`src/rtl/fir_mac_sequencer.sv`:
```
// fir_mac_sequencer
//   Time-multiplexed FIR controller. One shared signed multiply-accumulate
//   unit is stepped over all taps for each accepted input sample. The block
//   owns the sample delay ring and the coefficient bank.
//
// Ports
//   clk        in   clock, all state updates on the rising edge
//   rst        in   asynchronous reset, active-low (0 = reset)
//   in_valid   in   sample offered by the source
//   in_data    in   signed sample (DW bits)
//   in_ready   out  high only while idle; a sample is taken on in_valid & in_ready
//   coef_we    in   coefficient write strobe, honoured only while idle
//   coef_addr  in   tap index of the coefficient write
//   coef_data  in   signed coefficient (CW bits)
//   out_valid  out  filter result available
//   out_data   out  signed sum_k coef[k] * x[n-k] (ACCW bits)
//   out_ready  in   consumer takes the result on out_valid & out_ready
//   busy       out  high while accumulating or holding a result
module fir_mac_sequencer #(
  parameter int TAPS = 8,
  parameter int DW   = 8,
  parameter int CW   = 8,
  parameter int AW   = 3,
  parameter int ACCW = 19
) (
  input  logic                   clk,
  input  logic                   rst,
  input  logic                   in_valid,
  input  logic signed [DW-1:0]   in_data,
  output logic                   in_ready,
  input  logic                   coef_we,
  input  logic [AW-1:0]          coef_addr,
  input  logic signed [CW-1:0]   coef_data,
  output logic                   out_valid,
  output logic signed [ACCW-1:0] out_data,
  input  logic                   out_ready,
  output logic                   busy
);

  typedef enum logic [1:0] {
    S_IDLE = 2'd0,
    S_MAC  = 2'd1,
    S_DONE = 2'd2
  } state_t;

  state_t                 r_state;
  state_t                 w_state_nxt;

  logic [AW-1:0]          r_head;
  logic [AW-1:0]          r_k;
  logic signed [DW-1:0]   r_ring [TAPS];
  logic signed [CW-1:0]   r_coef [TAPS];
  logic signed [ACCW-1:0] r_acc;
  logic signed [ACCW-1:0] r_out_data;
  logic                   r_out_valid;

  logic                   w_accept;
  logic                   w_coef_wr;
  logic                   w_last;
  logic [AW-1:0]          w_idx;
  logic [AW-1:0]          w_head_nxt;
  logic signed [DW+CW-1:0] w_prod;
  logic signed [ACCW-1:0] w_acc_nxt;

  assign w_accept   = (r_state == S_IDLE) && in_valid;
  assign w_coef_wr  = (r_state == S_IDLE) && coef_we;
  assign w_last     = (r_k == AW'(TAPS - 1));
  assign w_head_nxt = r_head + AW'(1);
  // Newest sample sits at head; tap k reads k positions back, wrapping on AW bits.
  assign w_idx      = r_head - r_k;
  // Size casts of signed operands sign-extend, giving a full-precision product.
  assign w_prod     = (DW+CW)'(r_ring[w_idx]) * (DW+CW)'(r_coef[r_k]);
  assign w_acc_nxt  = r_acc + ACCW'(w_prod);

  assign in_ready  = (r_state == S_IDLE);
  assign busy      = (r_state != S_IDLE);
  assign out_valid = r_out_valid;
  assign out_data  = r_out_data;

  // State register.
  always_ff @(posedge clk or negedge rst) begin
    if (!rst) begin
      r_state <= S_IDLE;
    end else begin
      r_state <= w_state_nxt;
    end
  end

  // Next-state logic: IDLE -> MAC on accept, MAC -> DONE after last tap, DONE -> IDLE on handshake.
  always_comb begin
    w_state_nxt = r_state;
    case (r_state)
      S_IDLE: begin
        if (in_valid) begin
          w_state_nxt = S_MAC;
        end else begin
          w_state_nxt = S_IDLE;
        end
      end
      S_MAC: begin
        if (w_last) begin
          w_state_nxt = S_DONE;
        end else begin
          w_state_nxt = S_MAC;
        end
      end
      S_DONE: begin
        if (out_ready) begin
          w_state_nxt = S_IDLE;
        end else begin
          w_state_nxt = S_DONE;
        end
      end
      default: begin
        w_state_nxt = S_IDLE;
      end
    endcase
  end

  // Sample ring and coefficient bank; both are written only while idle.
  always_ff @(posedge clk or negedge rst) begin
    if (!rst) begin
      r_head <= '0;
      for (int i = 0; i < TAPS; i++) begin
        r_ring[i] <= '0;
        r_coef[i] <= '0;
      end
    end else begin
      if (w_accept) begin
        r_head             <= w_head_nxt;
        r_ring[w_head_nxt] <= in_data;
      end
      // A write on the accepting edge lands before the first tap is read.
      if (w_coef_wr) begin
        r_coef[coef_addr] <= coef_data;
      end
    end
  end

  // Accumulator, tap counter and registered result.
  always_ff @(posedge clk or negedge rst) begin
    if (!rst) begin
      r_acc       <= '0;
      r_k         <= '0;
      r_out_data  <= '0;
      r_out_valid <= 1'b0;
    end else begin
      case (r_state)
        S_IDLE: begin
          if (in_valid) begin
            r_acc <= '0;
            r_k   <= '0;
          end
        end
        S_MAC: begin
          r_acc <= w_acc_nxt;
          r_k   <= r_k + AW'(1);
          if (w_last) begin
            r_out_data  <= w_acc_nxt;
            r_out_valid <= 1'b1;
          end
        end
        S_DONE: begin
          if (out_ready) begin
            r_out_valid <= 1'b0;
          end
        end
        default: begin
          r_out_valid <= 1'b0;
        end
      endcase
    end
  end

endmodule

```
`config.mk`:
```
export PLATFORM = asap7
export DESIGN_NAME = fir_mac_sequencer
export DESIGN_NICKNAME = d
export VERILOG_FILES = /design/src/rtl/fir_mac_sequencer.sv
export SDC_FILE = /design/constraint.sdc
export NUM_CORES = 1
export LEC_CHECK = 0
export BUFFER_PORTS_ARGS = -buffer_cell BUFx4_ASAP7_75t_R
export CAP_MARGIN = 10
export CELL_PAD_IN_SITES_DETAIL_PLACEMENT = 0
export CELL_PAD_IN_SITES_GLOBAL_PLACEMENT = 2
export CORE_ASPECT_RATIO = 0.5
export CORE_MARGIN = 2
export CORE_UTILIZATION = 30
export CORNER = WC
export DETAILED_ROUTE_END_ITERATION = 10
export GPL_TIMING_DRIVEN = 0
export HOLD_SLACK_MARGIN = 15.0
export PLACE_DENSITY_LB_ADDON = 0.1
export SETUP_SLACK_MARGIN = 20.0
export SYNTH_ARGS = -nofsm -noshare
export SYNTH_HDL_FRONTEND = slang
export SYNTH_SLANG_ARGS = --single-unit
```
`constraint.sdc`:
```
# times in ps, capacitances in fF
create_clock -name clk -period 3280 [get_ports clk]
set_clock_uncertainty 5 [all_clocks]
set_input_delay 328 -clock clk [delete_from_list [all_inputs] [get_ports clk]]
set_output_delay 328 -clock clk [all_outputs]
set_load 1 [all_outputs]
```
`asap7_excerpts/config.mk`:
```
# Some lines of asap7/config.mk
# The design's config.mk overrides what is set with ?=.
export DONT_USE_CELLS          = *x1p*_ASAP7* *xp*_ASAP7*
export DONT_USE_CELLS          += SDF* ICG*
export PLACE_DENSITY ?= 0.60
export MIN_ROUTING_LAYER       ?= M2
export MIN_CLK_ROUTING_LAYER   ?= M4
export MAX_ROUTING_LAYER       ?= M7
```
`asap7_excerpts/tech.lef`:
```
# Some lines of asap7/lef/asap7_tech_1x_201209.lef
LAYER M1
  TYPE ROUTING ;
  DIRECTION VERTICAL ;
  PITCH 0.036 ;
  WIDTH 0.018 ;
END M1
LAYER M2
  TYPE ROUTING ;
  DIRECTION HORIZONTAL ;
  WIDTH 0.018 ;
  PITCH 0.045 0.036 ;
END M2
LAYER M3
  TYPE ROUTING ;
  DIRECTION VERTICAL ;
  PITCH 0.036 ;
  WIDTH 0.018 ;
END M3
LAYER M4
  TYPE ROUTING ;
  DIRECTION HORIZONTAL ;
  PITCH 0.048 ;
  WIDTH 0.024 ;
END M4
LAYER M5
  TYPE ROUTING ;
  DIRECTION VERTICAL ;
  PITCH 0.048 ;
  WIDTH 0.024 ;
END M5
LAYER M6
  TYPE ROUTING ;
  DIRECTION HORIZONTAL ;
  PITCH 0.064 ;
  WIDTH 0.032 ;
END M6
LAYER M7
  TYPE ROUTING ;
  DIRECTION VERTICAL ;
  PITCH 0.064 ;
  WIDTH 0.032 ;
  TYPE ROUTING ;
  DIRECTION VERTICAL ;
END M7
# Some lines of asap7/lef/asap7sc7p5t_28_R_1x_220121a.lef
SITE asap7sc7p5t
  CLASS CORE ;
  SIZE 0.054 BY 0.270 ;
END asap7sc7p5t
```
`asap7_excerpts/setRC.tcl`:
```
# Some lines of asap7/setRC.tcl
# Resistance in kohm and capacitance in fF, per um of wire. Final timing uses extracted values instead.
set_layer_rc -layer M2 -resistance 4.62311E-02 -capacitance 1.84542E-01
set_layer_rc -layer M3 -resistance 3.63251E-02 -capacitance 1.53955E-01
set_layer_rc -layer M4 -resistance 2.03083E-02 -capacitance 1.89434E-01
set_layer_rc -layer M5 -resistance 1.93005E-02 -capacitance 1.71593E-01
set_layer_rc -layer M6 -resistance 1.18619E-02 -capacitance 1.76146E-01
set_layer_rc -layer M7 -resistance 1.25311E-02 -capacitance 1.47030E-01
set_wire_rc -signal -resistance 3.23151E-02 -capacitance 1.73323E-01
set_wire_rc -clock -resistance 5.13971E-02 -capacitance 1.44549E-01
```
`asap7_excerpts/cells.lib`:
```
/* Excerpt of the cell library that the flow read, with its values unchanged. It holds, for a
   selection of cell families, the type with the most instances after synthesis of run 1. Some cells
   of the worst setup path after synthesis of run 1 are included. Delay tables are given for some
   arcs of that path, cut to the rows and columns near its slews and loads. Where several tables fit
   an arc's edges, the slowest sets its delay; tables that set no delay on this path are left out.
   The other tables are samples, cut to their first index points. All files have the units and
   conditions of the first. Everything else is left out. */
/* asap7/lib/NLDM/asap7sc7p5t_AO_RVT_SS_nldm_211120.lib.gz */
library (asap7sc7p5t_AO_RVT_SS_nldm_211120) {
  delay_model : table_lookup;
  capacitive_load_unit (1,ff);
  leakage_power_unit : "1pW";
  time_unit : "1ps";
  voltage_unit : "1V";
  nom_temperature : 100;
  nom_voltage : 0.63;
  operating_conditions (PVT_0P63V_100C) {
    process : 1;
    temperature : 100;
    voltage : 0.63;
  }
  power_lut_template (power_template_7x7_x1) {
    variable_1 : input_transition_time;
    variable_2 : total_output_net_capacitance;
  }
  cell (AO21x1_ASAP7_75t_R) {
    area : 0.08748;
    leakage_power () {
      value : 1595.57;
    }
    pin (Y) {
      direction : output;
      function : "(A1 * A2) + (B)";
      internal_power () {
        related_pin : "B";
        when : "(!A1 * !A2)";
        rise_power (power_template_7x7_x1) {
          index_1 ("5, 10, 20");
          index_2 ("0.72, 1.44, 2.88");
          values ( \
            "0.0825674, 0.085276, 0.087346", \
            "0.0801757, 0.0829891, 0.0852547", \
            "0.0757783, 0.0782676, 0.0810863" \
          );
        }
      }
    }
    pin (A1) {
      direction : input;
      capacitance : 0.514506;
    }
    pin (A2) {
      direction : input;
      capacitance : 0.528252;
    }
    pin (B) {
      direction : input;
      capacitance : 0.529141;
    }
  }
}
/* asap7/lib/NLDM/asap7sc7p5t_INVBUF_RVT_SS_nldm_220122.lib.gz */
library (asap7sc7p5t_INVBUF_RVT_SS_nldm_211120) {
  lu_table_template (delay_template_7x7_x1) {
    variable_1 : input_net_transition;
    variable_2 : total_output_net_capacitance;
  }
  cell (BUFx2_ASAP7_75t_R) {
    area : 0.0729;
    pin (Y) {
      direction : output;
      function : "A";
      timing () {
        related_pin : "A";
        timing_sense : positive_unate;
        timing_type : combinational;
        cell_fall (delay_template_7x7_x1) {
          index_1 ("5, 10, 20, 40, 80, 160");
          index_2 ("2.88, 5.76");
          values ( \
            "32.3373, 40.2369", \
            "33.9744, 41.8852", \
            "37.607, 45.5072", \
            "44.6455, 52.5143", \
            "56.051, 64.2226", \
            "71.0918, 79.6918" \
          );
        }
      }
    }
    pin (A) {
      direction : input;
      capacitance : 0.5065;
    }
  }
  cell (INVx1_ASAP7_75t_R) {
    area : 0.04374;
    leakage_power () {
      value : 707.158;
    }
    pin (Y) {
      direction : output;
      function : "!A";
      timing () {
        related_pin : "A";
        timing_sense : negative_unate;
        timing_type : combinational;
        cell_fall (delay_template_7x7_x1) {
          index_1 ("80, 160, 320");
          index_2 ("2.88, 5.76, 11.52");
          values ( \
            "44.0278, 61.344, 89.3587", \
            "60.0924, 84.6722, 119.795", \
            "82.2933, 116.631, 166.354" \
          );
        }
      }
    }
    pin (A) {
      direction : input;
      capacitance : 0.578766;
    }
  }
}
/* asap7/lib/NLDM/asap7sc7p5t_OA_RVT_SS_nldm_211120.lib.gz */
library (asap7sc7p5t_OA_RVT_SS_nldm_211120) {
  lu_table_template (delay_template_7x7_x1) {
    variable_1 : input_net_transition;
    variable_2 : total_output_net_capacitance;
  }
  cell (OAI22x1_ASAP7_75t_R) {
    area : 0.1458;
    pin (Y) {
      direction : output;
      function : "(!A1 * !A2) + (!B1 * !B2)";
      timing () {
        related_pin : "B1";
        timing_sense : negative_unate;
        timing_type : combinational;
        when : "(A1 * A2 * !B2)";
        cell_rise (delay_template_7x7_x1) {
          index_1 ("20, 40, 80");
          index_2 ("0.72, 1.44, 2.88");
          values ( \
            "21.4183, 26.0464, 35.296", \
            "25.8588, 31.0012, 40.3159", \
            "32.1424, 38.3522, 49.3085" \
          );
        }
      }
    }
    pin (A1) {
      direction : input;
      capacitance : 0.986373;
    }
    pin (A2) {
      direction : input;
      capacitance : 1.12479;
    }
    pin (B1) {
      direction : input;
      capacitance : 0.900174;
    }
    pin (B2) {
      direction : input;
      capacitance : 1.03847;
    }
  }
}
/* asap7/lib/NLDM/asap7sc7p5t_SEQ_RVT_SS_nldm_220123.lib */
library (asap7sc7p5t_SEQ_RVT_SS_nldm_220123) {
  lu_table_template (delay_template_7x7) {
    variable_1 : input_net_transition;
    variable_2 : total_output_net_capacitance;
  }
  power_lut_template (passive_power_template_7x1) {
    variable_1 : input_transition_time;
  }
  cell (DFFASRHQNx1_ASAP7_75t_R) {
    area : 0.37908;
    leakage_power () {
      value : 4004.39;
    }
    pin (QN) {
      direction : output;
      function : "IQN";
      timing () {
        related_pin : "CLK";
        timing_sense : non_unate;
        timing_type : rising_edge;
        cell_fall (delay_template_7x7) {
          index_1 ("5, 10, 20");
          index_2 ("2.88, 5.76");
          values ( \
            "103.894, 124.444", \
            "105.75, 126.286", \
            "109.433, 129.978" \
          );
        }
      }
    }
    pin (CLK) {
      direction : input;
      capacitance : 0.433982;
      internal_power () {
        when : "(!D * !RESETN * !SETN * !QN)";
        rise_power (passive_power_template_7x1) {
          index_1 ("5, 10");
          values ( \
            "0.212268, 0.210696" \
          );
        }
      }
    }
    pin (D) {
      direction : input;
      capacitance : 0.527811;
    }
    pin (RESETN) {
      direction : input;
      capacitance : 0.704025;
    }
    pin (SETN) {
      direction : input;
      capacitance : 1.02641;
    }
    ff (IQN,IQNN) {
      clear : "!SETN";
      clocked_on : "CLK";
      next_state : "!D";
      preset : "!RESETN";
    }
  }
}
/* asap7/lib/NLDM/asap7sc7p5t_SIMPLE_RVT_SS_nldm_211120.lib.gz */
library (asap7sc7p5t_SIMPLE_RVT_SS_nldm_211120) {
  lu_table_template (delay_template_7x7_x1) {
    variable_1 : input_net_transition;
    variable_2 : total_output_net_capacitance;
  }
  cell (FAx1_ASAP7_75t_R) {
    area : 0.20412;
    pin (CON) {
      direction : output;
      function : "(!A * !B) + (!A * !CI) + (!B * !CI)";
      timing () {
        related_pin : "CI";
        timing_sense : negative_unate;
        timing_type : combinational;
        when : "(!A * B)";
        cell_rise (delay_template_7x7_x1) {
          index_1 ("20, 40, 80");
          index_2 ("0.72, 1.44, 2.88");
          values ( \
            "32.0129, 41.5366, 60.1928", \
            "38.159, 47.5405, 66.3862", \
            "48.9991, 60.1423, 78.7871" \
          );
        }
      }
    }
    pin (SN) {
      direction : output;
      function : "(A * B * !CI) + (A * !B * CI) + (!A * B * CI) + (!A * !B * !CI)";
    }
    pin (A) {
      direction : input;
      capacitance : 1.68142;
    }
    pin (B) {
      direction : input;
      capacitance : 1.83977;
    }
    pin (CI) {
      direction : input;
      capacitance : 1.3961;
    }
  }
  cell (OR3x1_ASAP7_75t_R) {
    area : 0.08748;
    pin (Y) {
      direction : output;
      function : "(A) + (B) + (C)";
      timing () {
        related_pin : "A";
        timing_sense : positive_unate;
        timing_type : combinational;
        cell_fall (delay_template_7x7_x1) {
          index_1 ("20, 40, 80");
          index_2 ("0.72, 1.44");
          values ( \
            "43.2267, 48.7517", \
            "48.7704, 54.2611", \
            "58.1873, 64.1409" \
          );
        }
      }
    }
    pin (A) {
      direction : input;
      capacitance : 0.549179;
    }
    pin (B) {
      direction : input;
      capacitance : 0.510903;
    }
    pin (C) {
      direction : input;
      capacitance : 0.511424;
    }
  }
  cell (XNOR2x2_ASAP7_75t_R) {
    area : 0.16038;
    pin (Y) {
      direction : output;
      function : "(A * B) + (!A * !B)";
      timing () {
        related_pin : "A";
        timing_sense : negative_unate;
        timing_type : combinational;
        when : "!B";
        cell_fall (delay_template_7x7_x1) {
          index_1 ("10, 20, 40");
          index_2 ("1.44, 2.88");
          values ( \
            "52.5217, 58.1019", \
            "55.9613, 61.532", \
            "62.1239, 67.681" \
          );
        }
      }
    }
    pin (A) {
      direction : input;
      capacitance : 0.902191;
    }
    pin (B) {
      direction : input;
      capacitance : 0.858791;
    }
  }
}
```
After elaboration in Yosys (flattened, before gate mapping)
Index checks and enable logic that the tools add are counted.
{ "word_totals": {"ff_bits": 175, "latchBits": 0, "ram_bits": 0, "rom_bits": 0, "input_bits": 24, "output_inout_bits": 22, "n_memories": 0} }
{ "classes": {"addsub": 4, "n_mul": 1, "div_mod_pow": 0, "order_cmp": 6, "eq_ne": 6, "shifts": 0, "muxes": 23, "bitwise_logic": 5, "reduce_logical": 10} }
{ "ops": {"columns": ["op", "n"], "rows": [
  ["64-bit bitwise mux", 2],
  ["8-bit binary-select mux with 3-bit select", 2],
  ["8-bit demux with 3-bit select", 2],
  ["8-bit 2-to-1 mux", 6],
  ["19-bit case mux with 2 select lines", 1],
  ["19-bit by 16-bit adder with 19-bit output", 1],
  ["19-bit 2-to-1 mux", 1],
  ["4-bit greater-or-equal comparator (second input constant)", 4],
  ["8-bit by 8-bit multiplier with 16-bit output", 1],
  ["3-bit inverter with 4-bit output", 4],
  ["4-bit by 1-bit < comparator with 1-bit output (second input constant)", 2],
  ["3-bit by 1-bit adder with 3-bit output (second input constant)", 2],
  ["2-bit inequality test (second input constant)", 3],
  ["2-bit case mux with 3 select lines", 1],
  ["3-bit case mux with 2 select lines", 1],
  ["1-bit logical AND", 4],
  ["2-bit 2-to-1 mux", 2],
  ["2-bit AND reduction", 2],
  ["2-bit nonzero test", 2],
  ["3-bit equality test (second input constant)", 1],
  ["1-bit 2-to-1 mux", 3],
  ["3-bit 2-to-1 mux", 1],
  ["1-bit case mux with 3 select lines", 1],
  ["3-bit AND reduction", 1],
  ["5 further kinds", 5]
]} }

Longest topological paths before layout
Gate-level depths: netlist of run 1.
{ "depth": {"ltp_word": 8, "mapped_depth": 34, "depth_no_buf": 31} }

Worst setup path before layout of run 1
Ideal clock, no wire load.
{ "synth_path": {"path_kind": "register to register", "startpoint": "reg r_k[0]", "endpoint": "reg r_acc[17]", "setup_ps": 41.1, "t_arrival_ps": 1817.1, "setup_slack_ps": 1416.8, "stages_incl_launch_ff": 34, "n_path_buf": 3, "synth_period_minus_slack_ps": 1863.2, "path_cell_list": "DFFASRHQNx1 BUFx6f INVx1 NAND2x1 FAx1 INVx1 BUFx2 OR3x1 OA211x2 NOR2x1 NAND2x1 FAx1 FAx1 XOR2x1 FAx1 NOR2x1 NAND2x1 AND2x2 FAx1 NOR3x1 AO21x1 AO32x1 AO21x1 BUFx2 FAx1 OA211x2 AO21x1 OAI22x1 OA211x2 AO21x1 OA21x2 NOR2x1 XNOR2x2 OAI22x1"} }
{ "synth_via": {"elab_chain_cells": 8, "elab_cells_between_ends": 12, "classes_between": "add/sub (2); mul (1); mux (7); bitwise (2)"} }
{ "synth_rtl": {"columns": ["item", "line", "source"], "rows": [
  ["from (decl)", "50", "logic [AW-1:0] r_k;"],
  ["from (signal assigned)", "157", "r_k <= r_k + AW'(1);"],
  ["3-bit subtractor", "70", "assign w_idx = r_head - r_k;"],
  ["3-bit inverter with 4-bit output (not written as such)", "72", "assign w_prod = (DW+CW)'(r_ring[w_idx]) * (DW+CW)'(r_coef[r_k]);"],
  ["8-bit binary-select mux with 3-bit select", "72", null],
  ["8-bit 2-to-1 mux (not written as such) (2 in series)", "72", null],
  ["8-bit by 8-bit multiplier with 16-bit output (*)", "72", null],
  ["19-bit by 16-bit adder with 19-bit output (*)", "73", "assign w_acc_nxt = r_acc + ACCW'(w_prod);"],
  ["19-bit case mux with 2 select lines (*)", "148", "case (r_state)"],
  ["to (signal assigned)", "156", "r_acc <= w_acc_nxt;"],
  ["to (decl)", "53", "logic signed [ACCW-1:0] r_acc;"]
]} }
Mark *: on every way between the ends. The rest lies on a longest branch, timed or not. The select of a mux whose other input is x is not followed.
A chain may end at the register's enable or synchronous reset.

Worst setup path in the final report of run 1
Ends and elaborated chain as after synthesis.

Cells and area after synthesis of run 1, for the excerpt's cell types
{ "synth_cell_usage": {"columns": ["cell", "n", "total_area_um2"], "rows": [
  ["DFFASRHQNx1", 175, 66.339],
  ["INVx1", 159, 6.955],
  ["AO21x1", 141, 12.335],
  ["FAx1", 65, 13.268],
  ["BUFx2", 55, 4.010],
  ["XNOR2x2", 49, 7.859],
  ["OR3x1", 41, 3.587],
  ["OAI22x1", 18, 2.624],
  ["types not in the excerpt (31)", 582, 59.064],
  ["total", 1285, 176.039]
]} }

Slew, load and delay along the worst setup path after synthesis of run 1
Ideal clock, no wire load.
{ "synth_launch": {"path_kind": "register to register", "launch_clk_at_ps": 0.0} }
{ "synth_arcs": {"columns": ["cell", "arc", "edges", "input_slew_ps", "output_load_fF", "cell_delay_ps"], "rows": [
  ["DFFASRHQNx1", "CLK -> QN", "rise -> fall", 0.0, 4.21, 111.5],
  ["BUFx6f", "A -> Y", "fall -> fall", 72.5, 7.32, 49.1],
  ["INVx1", "A -> Y", "fall -> rise", 21.9, 6.02, 50.1],
  ["NAND2x1", "B -> Y", "rise -> fall", 88.9, 1.40, 30.0],
  ["FAx1", "CI -> SN", "fall -> rise", 35.0, 3.26, 130.4],
  ["INVx1", "A -> Y", "rise -> fall", 163.3, 2.89, 60.6],
  ["BUFx2", "A -> Y", "fall -> fall", 66.9, 5.48, 59.6],
  ["OR3x1", "A -> Y", "fall -> fall", 35.6, 0.36, 44.8],
  ["OA211x2", "B -> Y", "fall -> fall", 15.4, 0.94, 53.9],
  ["NOR2x1", "A -> Y", "fall -> rise", 21.9, 5.22, 47.8],
  ["NAND2x1", "B -> Y", "rise -> fall", 79.8, 1.84, 32.5],
  ["FAx1", "B -> CON", "fall -> rise", 37.5, 1.68, 53.2],
  ["[11 not listed]", null, null, null, null, null],
  ["AO21x1", "B -> Y", "fall -> fall", 18.1, 0.51, 33.1],
  ["BUFx2", "A -> Y", "fall -> fall", 15.8, 2.97, 36.3],
  ["FAx1", "CI -> CON", "fall -> rise", 22.3, 1.23, 39.5],
  ["OA211x2", "A1 -> Y", "rise -> rise", 85.6, 0.53, 56.3],
  ["AO21x1", "B -> Y", "rise -> rise", 18.2, 1.76, 31.4],
  ["OAI22x1", "A1 -> Y", "rise -> fall", 31.7, 1.22, 23.5],
  ["OA211x2", "C -> Y", "fall -> fall", 26.6, 0.53, 58.7],
  ["AO21x1", "B -> Y", "fall -> fall", 19.8, 1.37, 39.1],
  ["OA21x2", "B -> Y", "fall -> fall", 21.5, 0.94, 29.3],
  ["NOR2x1", "A -> Y", "fall -> rise", 15.6, 0.90, 18.3],
  ["XNOR2x2", "A -> Y", "rise -> fall", 21.5, 1.78, 57.8],
  ["OAI22x1", "B1 -> Y", "fall -> rise", 20.6, 0.53, 20.3]
]} }
{ "synth_path_end": {"t_arrival_ps": 1817.1, "t_required_ps": 3233.9, "setup_slack_ps": 1416.8} }

==> results.yml, run 1 <==
synth:
  synthCells: 1285
  syn-cell-area_um2: 176
  avgSynthCellArea_um2: 0.137
  synth_cell_types: 39
  seq_area_frac_synth_pct: 37.7
  ys_warn_count: 1
  ys_ff_latch: 175
global_route:
  grt_pass1_wl_um: 6500
  grt_pass1_vias: 11100
  grt-ovfl-total: 0
  grt_max_degree: 69
  grt_use_total_pct: 6.39
finish:
  area.growth.synth_to_final_pct: 14.3
  antenna_cells: 0
  fin_nets: 1616
  fillCellCount: 2821
  drive_above_1_share_pct: 28.6
placement:
  post-place-ws_ps: 1186
  io_buffers: 45
  gp_congestion: 0.539
  place_hpwl_um: 3310
clock_network:
  hold_buffers: 0
  root_buffer: "BUFx8"
  clk_latency_ps: 122
  clock-sinks: 175
  cts_buffers: 17
  tritoncts: "done"
  cts_max_level: 4
  clockBufferDepth: 2
  cts_resized: 0
  post-cts-setup-buffer-count: 0
  clkTransAtPathRegs_ps: 21
sta:
  min_period_ps: 2084
  period_share_pct: 63.5
  fmaxAchievable_mhz: 480
  maxSlewViolCount: 0
  final-hold-violation-count: 0
  rsz0062_at_grt: "false"
  fin_setup_tns_ps: 0
  max_slew_margin_pct: 33.7
  worst_slew_pin_slew_ps: 212
  timing.final.ws_setup_ps: 1196
  setup_viol: 0
worst_hold_path:
  min_path_type: "reg -> reg"
  whs_path_depth: 1
critical_path:
  r2r_end: "r_acc[17]$_DFFE_PN0P_"
  worst-setup-path-type: "reg -> reg"
  path_max_fanout: 10
  crit_buf_inv: 9
  cp-endpoint: "r_acc[17]$_DFFE_PN0P_"
  crit_arrival_ps: 2155
  critPathSlowestCell: "FAx1"
  reg2reg_slack_ps: 1196
  crit_required_ps: 3351
  reg2regPathDepth: 33
  cp-start-kind: "flip-flop"
  r2r-start: "r_k[0]$_DFFE_PN0P_"
  cpMostUsedCell: "FAx1"
  endpoint_kind: "flip-flop"
  cp_num_cells: 33
  startpoint: "r_k[0]$_DFFE_PN0P_"
  cpLargestDelayFamily: "adder cells"
  slowest_delay_ps: 209
floorplan:
  die_w_um: 38.3
  die_h_um: 21.1
  initial_core_util_pct: 30.8
  ios: 46
  core_um2: 572
  num_rows: 62
  die_area_um2: 808
route:
  drc: 0
  vias_per_cell: 7.09
  via_count: 12000
  drt_iter0_drc: 288
  wire_per_inst_um: 2.51
  finalWirelength_um: 4250
  drtAntennaViolNets: 0
  dr.pass1.iters: 4
job:
  cap_violations: 0
outcome:
  outcome: "finished, final reports clean"
## worst reg2reg max path, delay by kind of cell, from the launching register on
family / cells / stage delay [ps]
and+or+nand+nor: 5 / 220
adders and majority gates: 7 / 740
buffers and inverters: 9 / 413
xor gates and xnor gates: 1 / 60
DFF: 1 / 131
AOI/OAI and AO/OA: 11 / 472
## per-layer routing
layer	wire (um)	GRT usage, %	up-vias	share of wire (%)
M1	-	-	4289	-
M2	2040	16.9	7159	48
M3	1910	11.6	497	45
M4	230	1.52	71	5.4
M5	76	1.18	0	1.8
M6	0	0	0	0
M7	0	0	-	0
## through the flow
stage               cell area (um2)  utilization (%)  instances  hold slack (ps)
floorplan                       184                -       1459             74.8
global placement                193             33.7       1660             78.4
detailed placement              194             33.9       1664             79.0
CTS                             201             35.2       1694             78.9
global route                    201             35.2       1694             80.4
finish                          201             35.2       1694             77.2
## worst min-delay path by stage
| stage | startpoint | endpoint | slack (ps) |
|---|---|---|---|
| after detailed placement | r_acc[13]$_DFFE_PN0P_ | r_acc[13]$_DFFE_PN0P_ | 79 |
| after global placement | r_acc[12]$_DFFE_PN0P_ | r_acc[12]$_DFFE_PN0P_ | 78 |
| after global routing | r_acc[13]$_DFFE_PN0P_ | r_acc[13]$_DFFE_PN0P_ | 80 |
| final | r_acc[13]$_DFFE_PN0P_ | r_acc[13]$_DFFE_PN0P_ | 77 |
| after CTS | r_acc[13]$_DFFE_PN0P_ | r_acc[13]$_DFFE_PN0P_ | 79 |
| after floorplan | r_acc[12]$_DFFE_PN0P_ | r_acc[12]$_DFFE_PN0P_ | 75 |
## cell type report
type / count / area, um2 / area share (%)
Tie cell: 175 / 7.65 / 3.80
Clock inverter: 10 / 1.59 / 0.790
Multi-Input combinational cell: 883 / 97.2 / 48.3
Buffer: 67 / 5.50 / 2.73
Timing Repair Buffer: 49 / 5.69 / 2.83
Inverter: 159 / 6.95 / 3.46
Sequential cell: 175 / 66.3 / 33.0
Tap cell: 156 / 4.55 / 2.26
Clock buffer: 20 / 5.76 / 2.86
## cells in the mapped netlist
cell type / count / area, um2
DFFASRHQNx1: 175 / 66.3
INVx1: 159 / 6.95
AO21x1: 141 / 12.3
NOR2x1: 127 / 11.1
NAND2x1: 117 / 10.2
AND2x2: 84 / 7.35
FAx1: 65 / 13.3
BUFx2: 55 / 4.01
OA21x2: 55 / 5.61
OA211x2: 51 / 5.95
XNOR2x2: 49 / 7.86
OR3x1: 41 / 3.59
AND3x1: 23 / 2.01
XOR2x2: 19 / 3.05
OAI22x1: 18 / 2.62
MAJx2: 14 / 1.84
OR2x2: 12 / 1.05
AOI21x1: 11 / 1.28
OAI21x1: 11 / 1.28
XNOR2x1: 8 / 1.40
BUFx6f: 7 / 1.02
AND2x4: 5 / 0.729
NOR3x1: 5 / 0.802
AO32x1: 4 / 0.467
BUFx3: 4 / 0.350
AND4x1: 3 / 0.306
NAND3x1: 3 / 0.481
OR4x1: 3 / 0.306
AO211x2: 2 / 0.467
AO22x1: 2 / 0.262
AOI211x1: 2 / 0.350
AOI22x1: 2 / 0.292
XOR2x1: 2 / 0.350
AND3x2: 1 / 0.102
AO21x2: 1 / 0.102
AOI221x1: 1 / 0.204
BUFx4f: 1 / 0.117
NOR2x2: 1 / 0.146
TIEHIx1: 1 / 0.0437
## registers in the layout, indices dropped and copies added (netlist names)
register   flops
out_valid      1
r_coef        64
r_state        2
r_acc         19
r_k            3
r_head         3
out_data      19
r_ring        64
## cells by family (layout without fill, tap and decap cells)
logic type                 after synthesis  count (layout)  share of synthesized area (%)
and+or+nand+nor                        425             425                           21.7
AOI/OAI and AO/OA                      301             301                           17.7
buffers and inverters                  226             305                           7.07
DFF                                    175             175                           37.7
adders and majority gates               79              79                           8.58
xor gates and xnor gates                78              78                           7.19
other                                    1             175                         0.0248
## cell usage in the layout (no fill, tap or decap), drive strengths merged
cell	Yosys	routed
AND2	89	89
AND3	24	24
AND4	3	3
AO21	142	142
AO211	2	2
AO22	2	2
AO32	4	4
AOI21	11	11
AOI211	2	2
AOI22	2	2
AOI221	1	1
BUF	67	136
CKINVDC	0	3
DFFASRHQN	175	175
FA	65	65
INV	159	166
MAJ	14	14
NAND2	117	117
NAND3	3	3
NOR2	128	128
NOR3	5	5
OA21	55	55
OA211	51	51
OAI21	11	11
OAI22	18	18
OR2	12	12
OR3	41	41
OR4	3	3
TIEHI	1	175
XNOR2	57	57
XOR2	21	21
Power of run 1 is left out: the tool's default activity adds up to more than one toggle a clock period on the data nets, which glitch-free logic cannot reach.
==> run 2, diff against run 1 <==
--- a/config.mk
+++ b/config.mk
@@ -5,6 +5,7 @@
 export SDC_FILE = /design/constraint.sdc
 export NUM_CORES = 1
 export LEC_CHECK = 0
+export ABC_AREA = 1
 export BUFFER_PORTS_ARGS = -buffer_cell BUFx4_ASAP7_75t_R
 export CAP_MARGIN = 10
 export CELL_PAD_IN_SITES_DETAIL_PLACEMENT = 0
==> constraint.sdc (replaced) <==
# times in ps, capacitances in fF
create_clock -name clk -period 1745 [get_ports clk]
set_clock_uncertainty 5 [all_clocks]
set_input_delay 174.5 -clock clk [delete_from_list [all_inputs] [get_ports clk]]
set_output_delay 174.5 -clock clk [all_outputs]
set_load 1 [all_outputs]
==> run 2 against run 1 <==
Compared with the run above:
- synthesized area increased by 2.4%
- via count increased by 1.1%
- critical path depth increased by 6
- critical path type unchanged
- largest cell class unchanged
- critical endpoint is now out_data[15]$_DFFE_PN0P_
- highest routed layer unchanged
==> results.yml, run 2 <==
floorplan:
  die_h_um: 21.3
  ios: 46
  core_um2: 588
  die_area_um2: 825
  initial_core_util_pct: 30.7
  die_w_um: 38.7
  num_rows: 63
route:
  drt_iter0_drc: 204
  drtAntennaViolNets: 0
  via_count: 12100
  finalWirelength_um: 4340
  vias_per_cell: 6.81
  drc: 0
  wire_per_inst_um: 2.43
  dr.pass1.iters: 4
synth:
  synth.top_cell.area_share_pct: 36.8
  ys_warn_count: 1
  syn-cell-area_um2: 180
  synth_cell_types: 37
  synthCells: 1348
  avgSynthCellArea_um2: 0.134
  synth_top_cells_by_area: "DFFASRHQNx1 37%, NOR2x1 11%, AO21x1 11%"
  synth_top_flop_cell: "DFFASRHQNx1"
  synth_common_cells: "236 x NOR2x1, 227 x AO21x1, 175 x DFFASRHQNx1, 161 x INVx1, 68 x BUFx2"
  yosysMostFrequentCell: "NOR2x1"
  synthArstFlopShare_pct: 100
  yosysTopAreaCell: "DFFASRHQNx1"
  ys_ff_latch: 175
  seq_area_frac_synth_pct: 36.8
critical_path:
  path_max_fanout: 8
  crit_required_ps: 1823
  endpoint_kind: "flip-flop"
  slowest_delay_ps: 126
  crit_arrival_ps: 1710
  worst-setup-path-type: "reg -> reg"
  cp-start-kind: "flip-flop"
  critPathSlowestCell: "FAx1"
  cpMostUsedCell: "FAx1"
worst_hold_path:
  min_path_type: "in -> async"
sta:
  final-hold-violation-count: 0
  maxSlewViolCount: 0
  period_share_pct: 93.5
  setup_viol: 0
  min_period_ps: 1632
  worst_slew_pin_slew_ps: 202
  rsz0062_at_grt: "false"
  fmaxAchievable_mhz: 613
  max_slew_margin_pct: 36.9
global_route:
  grt_pass1_vias: 11300
  grt_pass1_wl_um: 6560
  grt-ovfl-total: 0
  grt_use_total_pct: 6.44
  grt_max_degree: 69
clock_network:
  clock-sinks: 175
  tritoncts: "done"
  clkTransAtPathRegs_ps: 22
  root_buffer: "BUFx8"
  clockBufferDepth: 2
  cts_max_level: 4
  clk_latency_ps: 121
  cts_buffers: 17
placement:
  gp_congestion: 0.545
  place_hpwl_um: 3390
  io_buffers: 45
finish:
  reg_top3: "r_coef (64), r_ring (64)"
  final_cell_mix: "234 x NOR2x1, 226 x AO21x1, 175 x DFFASRHQNx1, 175 x TIEHIx1, 156 x INVx1"
  area.growth.synth_to_final_pct: 15.7
  antenna_cells: 0
  mostFrequentLayoutCell: "NOR2x1"
  fillCellCount: 2926
  fin_util_pct: 35.5
  drive_above_1_share_pct: 21.8
  fin_nets: 1702
outcome:
  outcome: "finished, final reports clean"
job:
  cap_violations: 0
[run 2: changes by cell type in the layout (fill, tap and decap cells not counted), sizes merged, moves of 45 or more]
cell | previous run | this run
NOR2 | 128 | 238
AO21 | 142 | 227
OA211 | 51 | 0
AND2 | 89 | 40
OAI21 | 11 | 60
XNOR2 | 57 | 12
[run 2: cell type report]
cell class              count  area [um2]  share of cell area [%]
repair buffers             73        7.45                    3.57
well taps                 158        4.61                    2.21
multi-input cells         921        99.5                    47.7
plain buffers              82        7.35                    3.52
inverters                 168        7.90                    3.79
tie cells                 175        7.65                    3.67
clock inverters            10        1.71                   0.818
clock buffers              22        6.04                    2.89
flip-flops and latches    175        66.3                    31.8
[run 2: worst max-delay path: cells and delay by family (launching register included)]
| kind | cells | cell delay, ps |
|---|---|---|
| fa+ha+maj | 6 | 444 |
| buf+inv | 14 | 405 |
| compound gates | 11 | 336 |
| simple gates | 6 | 174 |
| xor+xnor | 2 | 126 |
| flops | 1 | 92 |
[run 2: what timing repair did]
item,4_1_cts,5_1_grt
endpoints found under the setup margin,16,5
setup buffers,3,22
hold buffers,0,0
pin swaps,6,17
gates cloned,0,1
gates resized for setup,16,20
hold endpoints to repair,0,0
[run 2: worst paths after layout]
| check | from | end | slack, ps | depth (start not counted) |
|---|---|---|---|---|
| min reg2reg | r_acc[7]$_DFFE_PN0P_ | r_acc[7]$_DFFE_PN0P_ | 84 | 1 |
| max in group asynchronous | rst | r_coef[7]$_DFFE_PN0P_ | 1498 | 2 |
| max reg2reg | r_k[0]$_DFFE_PN0P_ | out_data[15]$_DFFE_PN0P_ | 113 | 39 |
| min in group clk | r_acc[7]$_DFFE_PN0P_ | r_acc[7]$_DFFE_PN0P_ | 84 | 1 |
| max | r_k[0]$_DFFE_PN0P_ | out_data[15]$_DFFE_PN0P_ | 113 | 39 |
| min | rst | r_acc[14]$_DFFE_PN0P_ | 67 | 1 |
[run 2: stage by stage]
step / hold WS [ps] / instance area (um2) / cells / worst slack (ps) / TNS (ps)
6_report: 66.8 / 209 / 1784 / 113 / 0
5_1_grt: 63.9 / 209 / 1784 / 21.7 / 0
4_1_cts: 64.1 / 206 / 1762 / 20.6 / 0
3_5_place_dp: 81.9 / 198 / 1727 / -176 / -1306
3_3_place_gp: 81.2 / 197 / 1725 / -173 / -1276
2_1_floorplan: 74.9 / 188 / 1522 / 70.6 / 0
[run 2: layer usage]
| metal | vias up | GRT usage, % | wire (um) |
|---|---|---|---|
| M1 | 4500 | - | - |
| M2 | 7117 | 17.1 | 2090 |
| M3 | 463 | 11.6 | 1930 |
| M4 | 63 | 1.60 | 239 |
| M5 | 0 | 1.26 | 86 |
| M6 | 0 | 0 | 0 |
| M7 | - | 0 | 0 |
[run 2: kinds of logic (layout without fill, tap and decap cells)]
group           after synthesis  after routing  synth area share (%)
flops                       175            175                  36.8
compound gates              385            385                  21.1
fa+ha+maj                    66             66                  7.44
other cells                   1            175                0.0243
buf+inv                     251            355                  8.07
simple gates                403            403                  20.5
xor+xnor                     67             67                  5.99
Power of run 2 is left out for the same reason.
==> run 3, diff against run 2 <==
--- a/config.mk
+++ b/config.mk
@@ -5,7 +5,6 @@
 export SDC_FILE = /design/constraint.sdc
 export NUM_CORES = 1
 export LEC_CHECK = 0
-export ABC_AREA = 1
 export BUFFER_PORTS_ARGS = -buffer_cell BUFx4_ASAP7_75t_R
 export CAP_MARGIN = 10
 export CELL_PAD_IN_SITES_DETAIL_PLACEMENT = 0
==> run 3 against run 2 <==
Compared with the run above:
- non-clock buffer count rose by 2
- final cell count shrank 2.6%
- routed wire length shrank 2.0%
- clock-buffer cell count shrank 4
- via count shrank 0.47%
- register-to-register slack got worse by 61 ps
- worst setup slack worse by 61 ps
- die area shrank 2.0%
- critical path depth down 5
- highest routed layer unchanged
==> results.yml, run 3 (synthesized netlist as in run 1, its figures left out) <==
outcome:
  outcome: "finished, final reports clean"
critical_path:
  startpoint: "r_k[0]$_DFFE_PN0P_"
  reg2reg_slack_ps: 52
  crit_arrival_ps: 1765
  worst-setup-path-type: "reg -> reg"
  r2r_end: "r_acc[17]$_DFFE_PN0P_"
  critPathSlowestCell: "DFFASRHQNx1"
  crit_required_ps: 1817
  cp-start-kind: "flip-flop"
  r2r-start: "r_k[0]$_DFFE_PN0P_"
  path_max_fanout: 10
  endpoint_kind: "flip-flop"
  reg2regPathDepth: 34
  slowest_delay_ps: 105
floorplan:
  core_um2: 572
  ios: 46
  num_rows: 62
  die_w_um: 38.3
  die_h_um: 21.1
  die_area_um2: 808
  initial_core_util_pct: 30.8
route:
  wire_per_inst_um: 2.45
  via_count: 12100
  wl_m2_um: 2040
  drt_iter0_drc: 246
  finalWirelength_um: 4260
  dr.pass1.iters: 4
  wl_m4_um: 239
  drtAntennaViolNets: 0
  route.m3.wl_um: 1910
  drc: 0
  vias_per_cell: 6.96
global_route:
  grt_pass1_wl_um: 6470
  grt-ovfl-total: 0
  grt_use_total_pct: 6.36
  grt_max_degree: 69
  grt_pass1_vias: 11200
sta:
  final-hold-violation-count: 0
  min_period_ps: 1693
  max_slew_margin_pct: 36.1
  rsz0062_at_grt: "true"
  setup_viol: 0
  worst_slew_pin_slew_ps: 204
  fmaxAchievable_mhz: 591
  whs_ps: 64.2
  fin_setup_tns_ps: 0
  period_share_pct: 97.0
  maxSlewViolCount: 0
placement:
  io_buffers: 45
  place_hpwl_um: 3260
  gp_congestion: 0.536
finish:
  antenna_cells: 0
  reg_top3: "r_coef (64), r_ring (64)"
  fillCellCount: 2834
  multiInputGateArea_um2: 97.8
  area.growth.synth_to_final_pct: 17.4
  final_cell_mix: "175 x DFFASRHQNx1, 175 x TIEHIx1, 155 x INVx1"
  sequential_cell_area_um2: 66.3
  drive_above_1_share_pct: 31.5
  fin_nets: 1657
  fin_util_pct: 36.1
clock_network:
  cts_max_level: 4
  clkTransAtPathRegs_ps: 22
  root_buffer: "BUFx8"
  cts_buffers: 17
  clock-sinks: 175
  clk_latency_ps: 120
  tritoncts: "done"
  clockBufferDepth: 2
job:
  cap_violations: 0
worst_hold_path:
  min_path_type: "in -> async"
[run 3: cell types whose count changed in the layout (fill, tap and decap cells not counted), sizes merged, moves of 45 or more]
cell,change
NOR2,-110
AND2,+49
AO21,-85
OAI21,-49
XNOR2,+45
OA211,+51
[run 3: stage by stage]
stage                     cell area, um2  setup WS (ps)  cells
after floorplan                      184          -24.6   1459
after global placement               193           -390   1660
after detailed placement             194           -266   1664
after CTS                            205           22.5   1719
after global routing                 207          -16.5   1737
final                                207           52.4   1737
[run 3: what timing repair did]
action                     in CTS  in global routing
pin swaps                      24                 28
gates resized for setup        13                 10
setup buffers                  23                 19
setup endpoints to repair      22                  4
hold buffers                    0                  0
[run 3: cell type report]
type                            instances  share of cell area, %
Multi-Input combinational cell        883                   47.3
Sequential cell                       175                   32.1
Timing Repair Buffer                   90                   4.40
Tie cell                              175                   3.70
Inverter                              159                   3.46
Buffer                                 67                   2.76
Clock buffer                           18                   2.65
Tap cell                              156                   2.20
Clock inverter                         14                   1.38
[run 3: worst max path at each step]
stage | endpoint | slack (ps) | cells after the start
2_1_floorplan | r_acc[17]$_DFFE_PN0P_ | -25 | 33
3_3_place_gp | r_acc[17]$_DFFE_PN0P_ | -390 | 31
3_5_place_dp | r_acc[17]$_DFFE_PN0P_ | -266 | 33
4_1_cts | r_acc[17]$_DFFE_PN0P_ | 23 | 34
5_1_grt | r_acc[17]$_DFFE_PN0P_ | -16 | 34
6_report | r_acc[17]$_DFFE_PN0P_ | 52 | 34
[run 3: layer usage]
layer,share of wire [%],global-route usage [%],vias up
M1,-,-,4372
M2,48,16.8,7192
M3,45,11.6,459
M4,5.6,1.68,63
M5,1.6,1.03,0
M6,0,0,0
M7,0,0,-
[run 3: worst max-delay path: cells and delay by family, from the launching register on]
kind / cells / cell delay [ps]
and+or+nand+nor: 7 / 235
buffers and inverters: 7 / 266
adders and majority gates: 5 / 367
AOI/OAI and AO/OA: 12 / 482
xor gates and xnor gates: 3 / 178
DFF: 1 / 105
Power of run 3 is left out for the same reason.
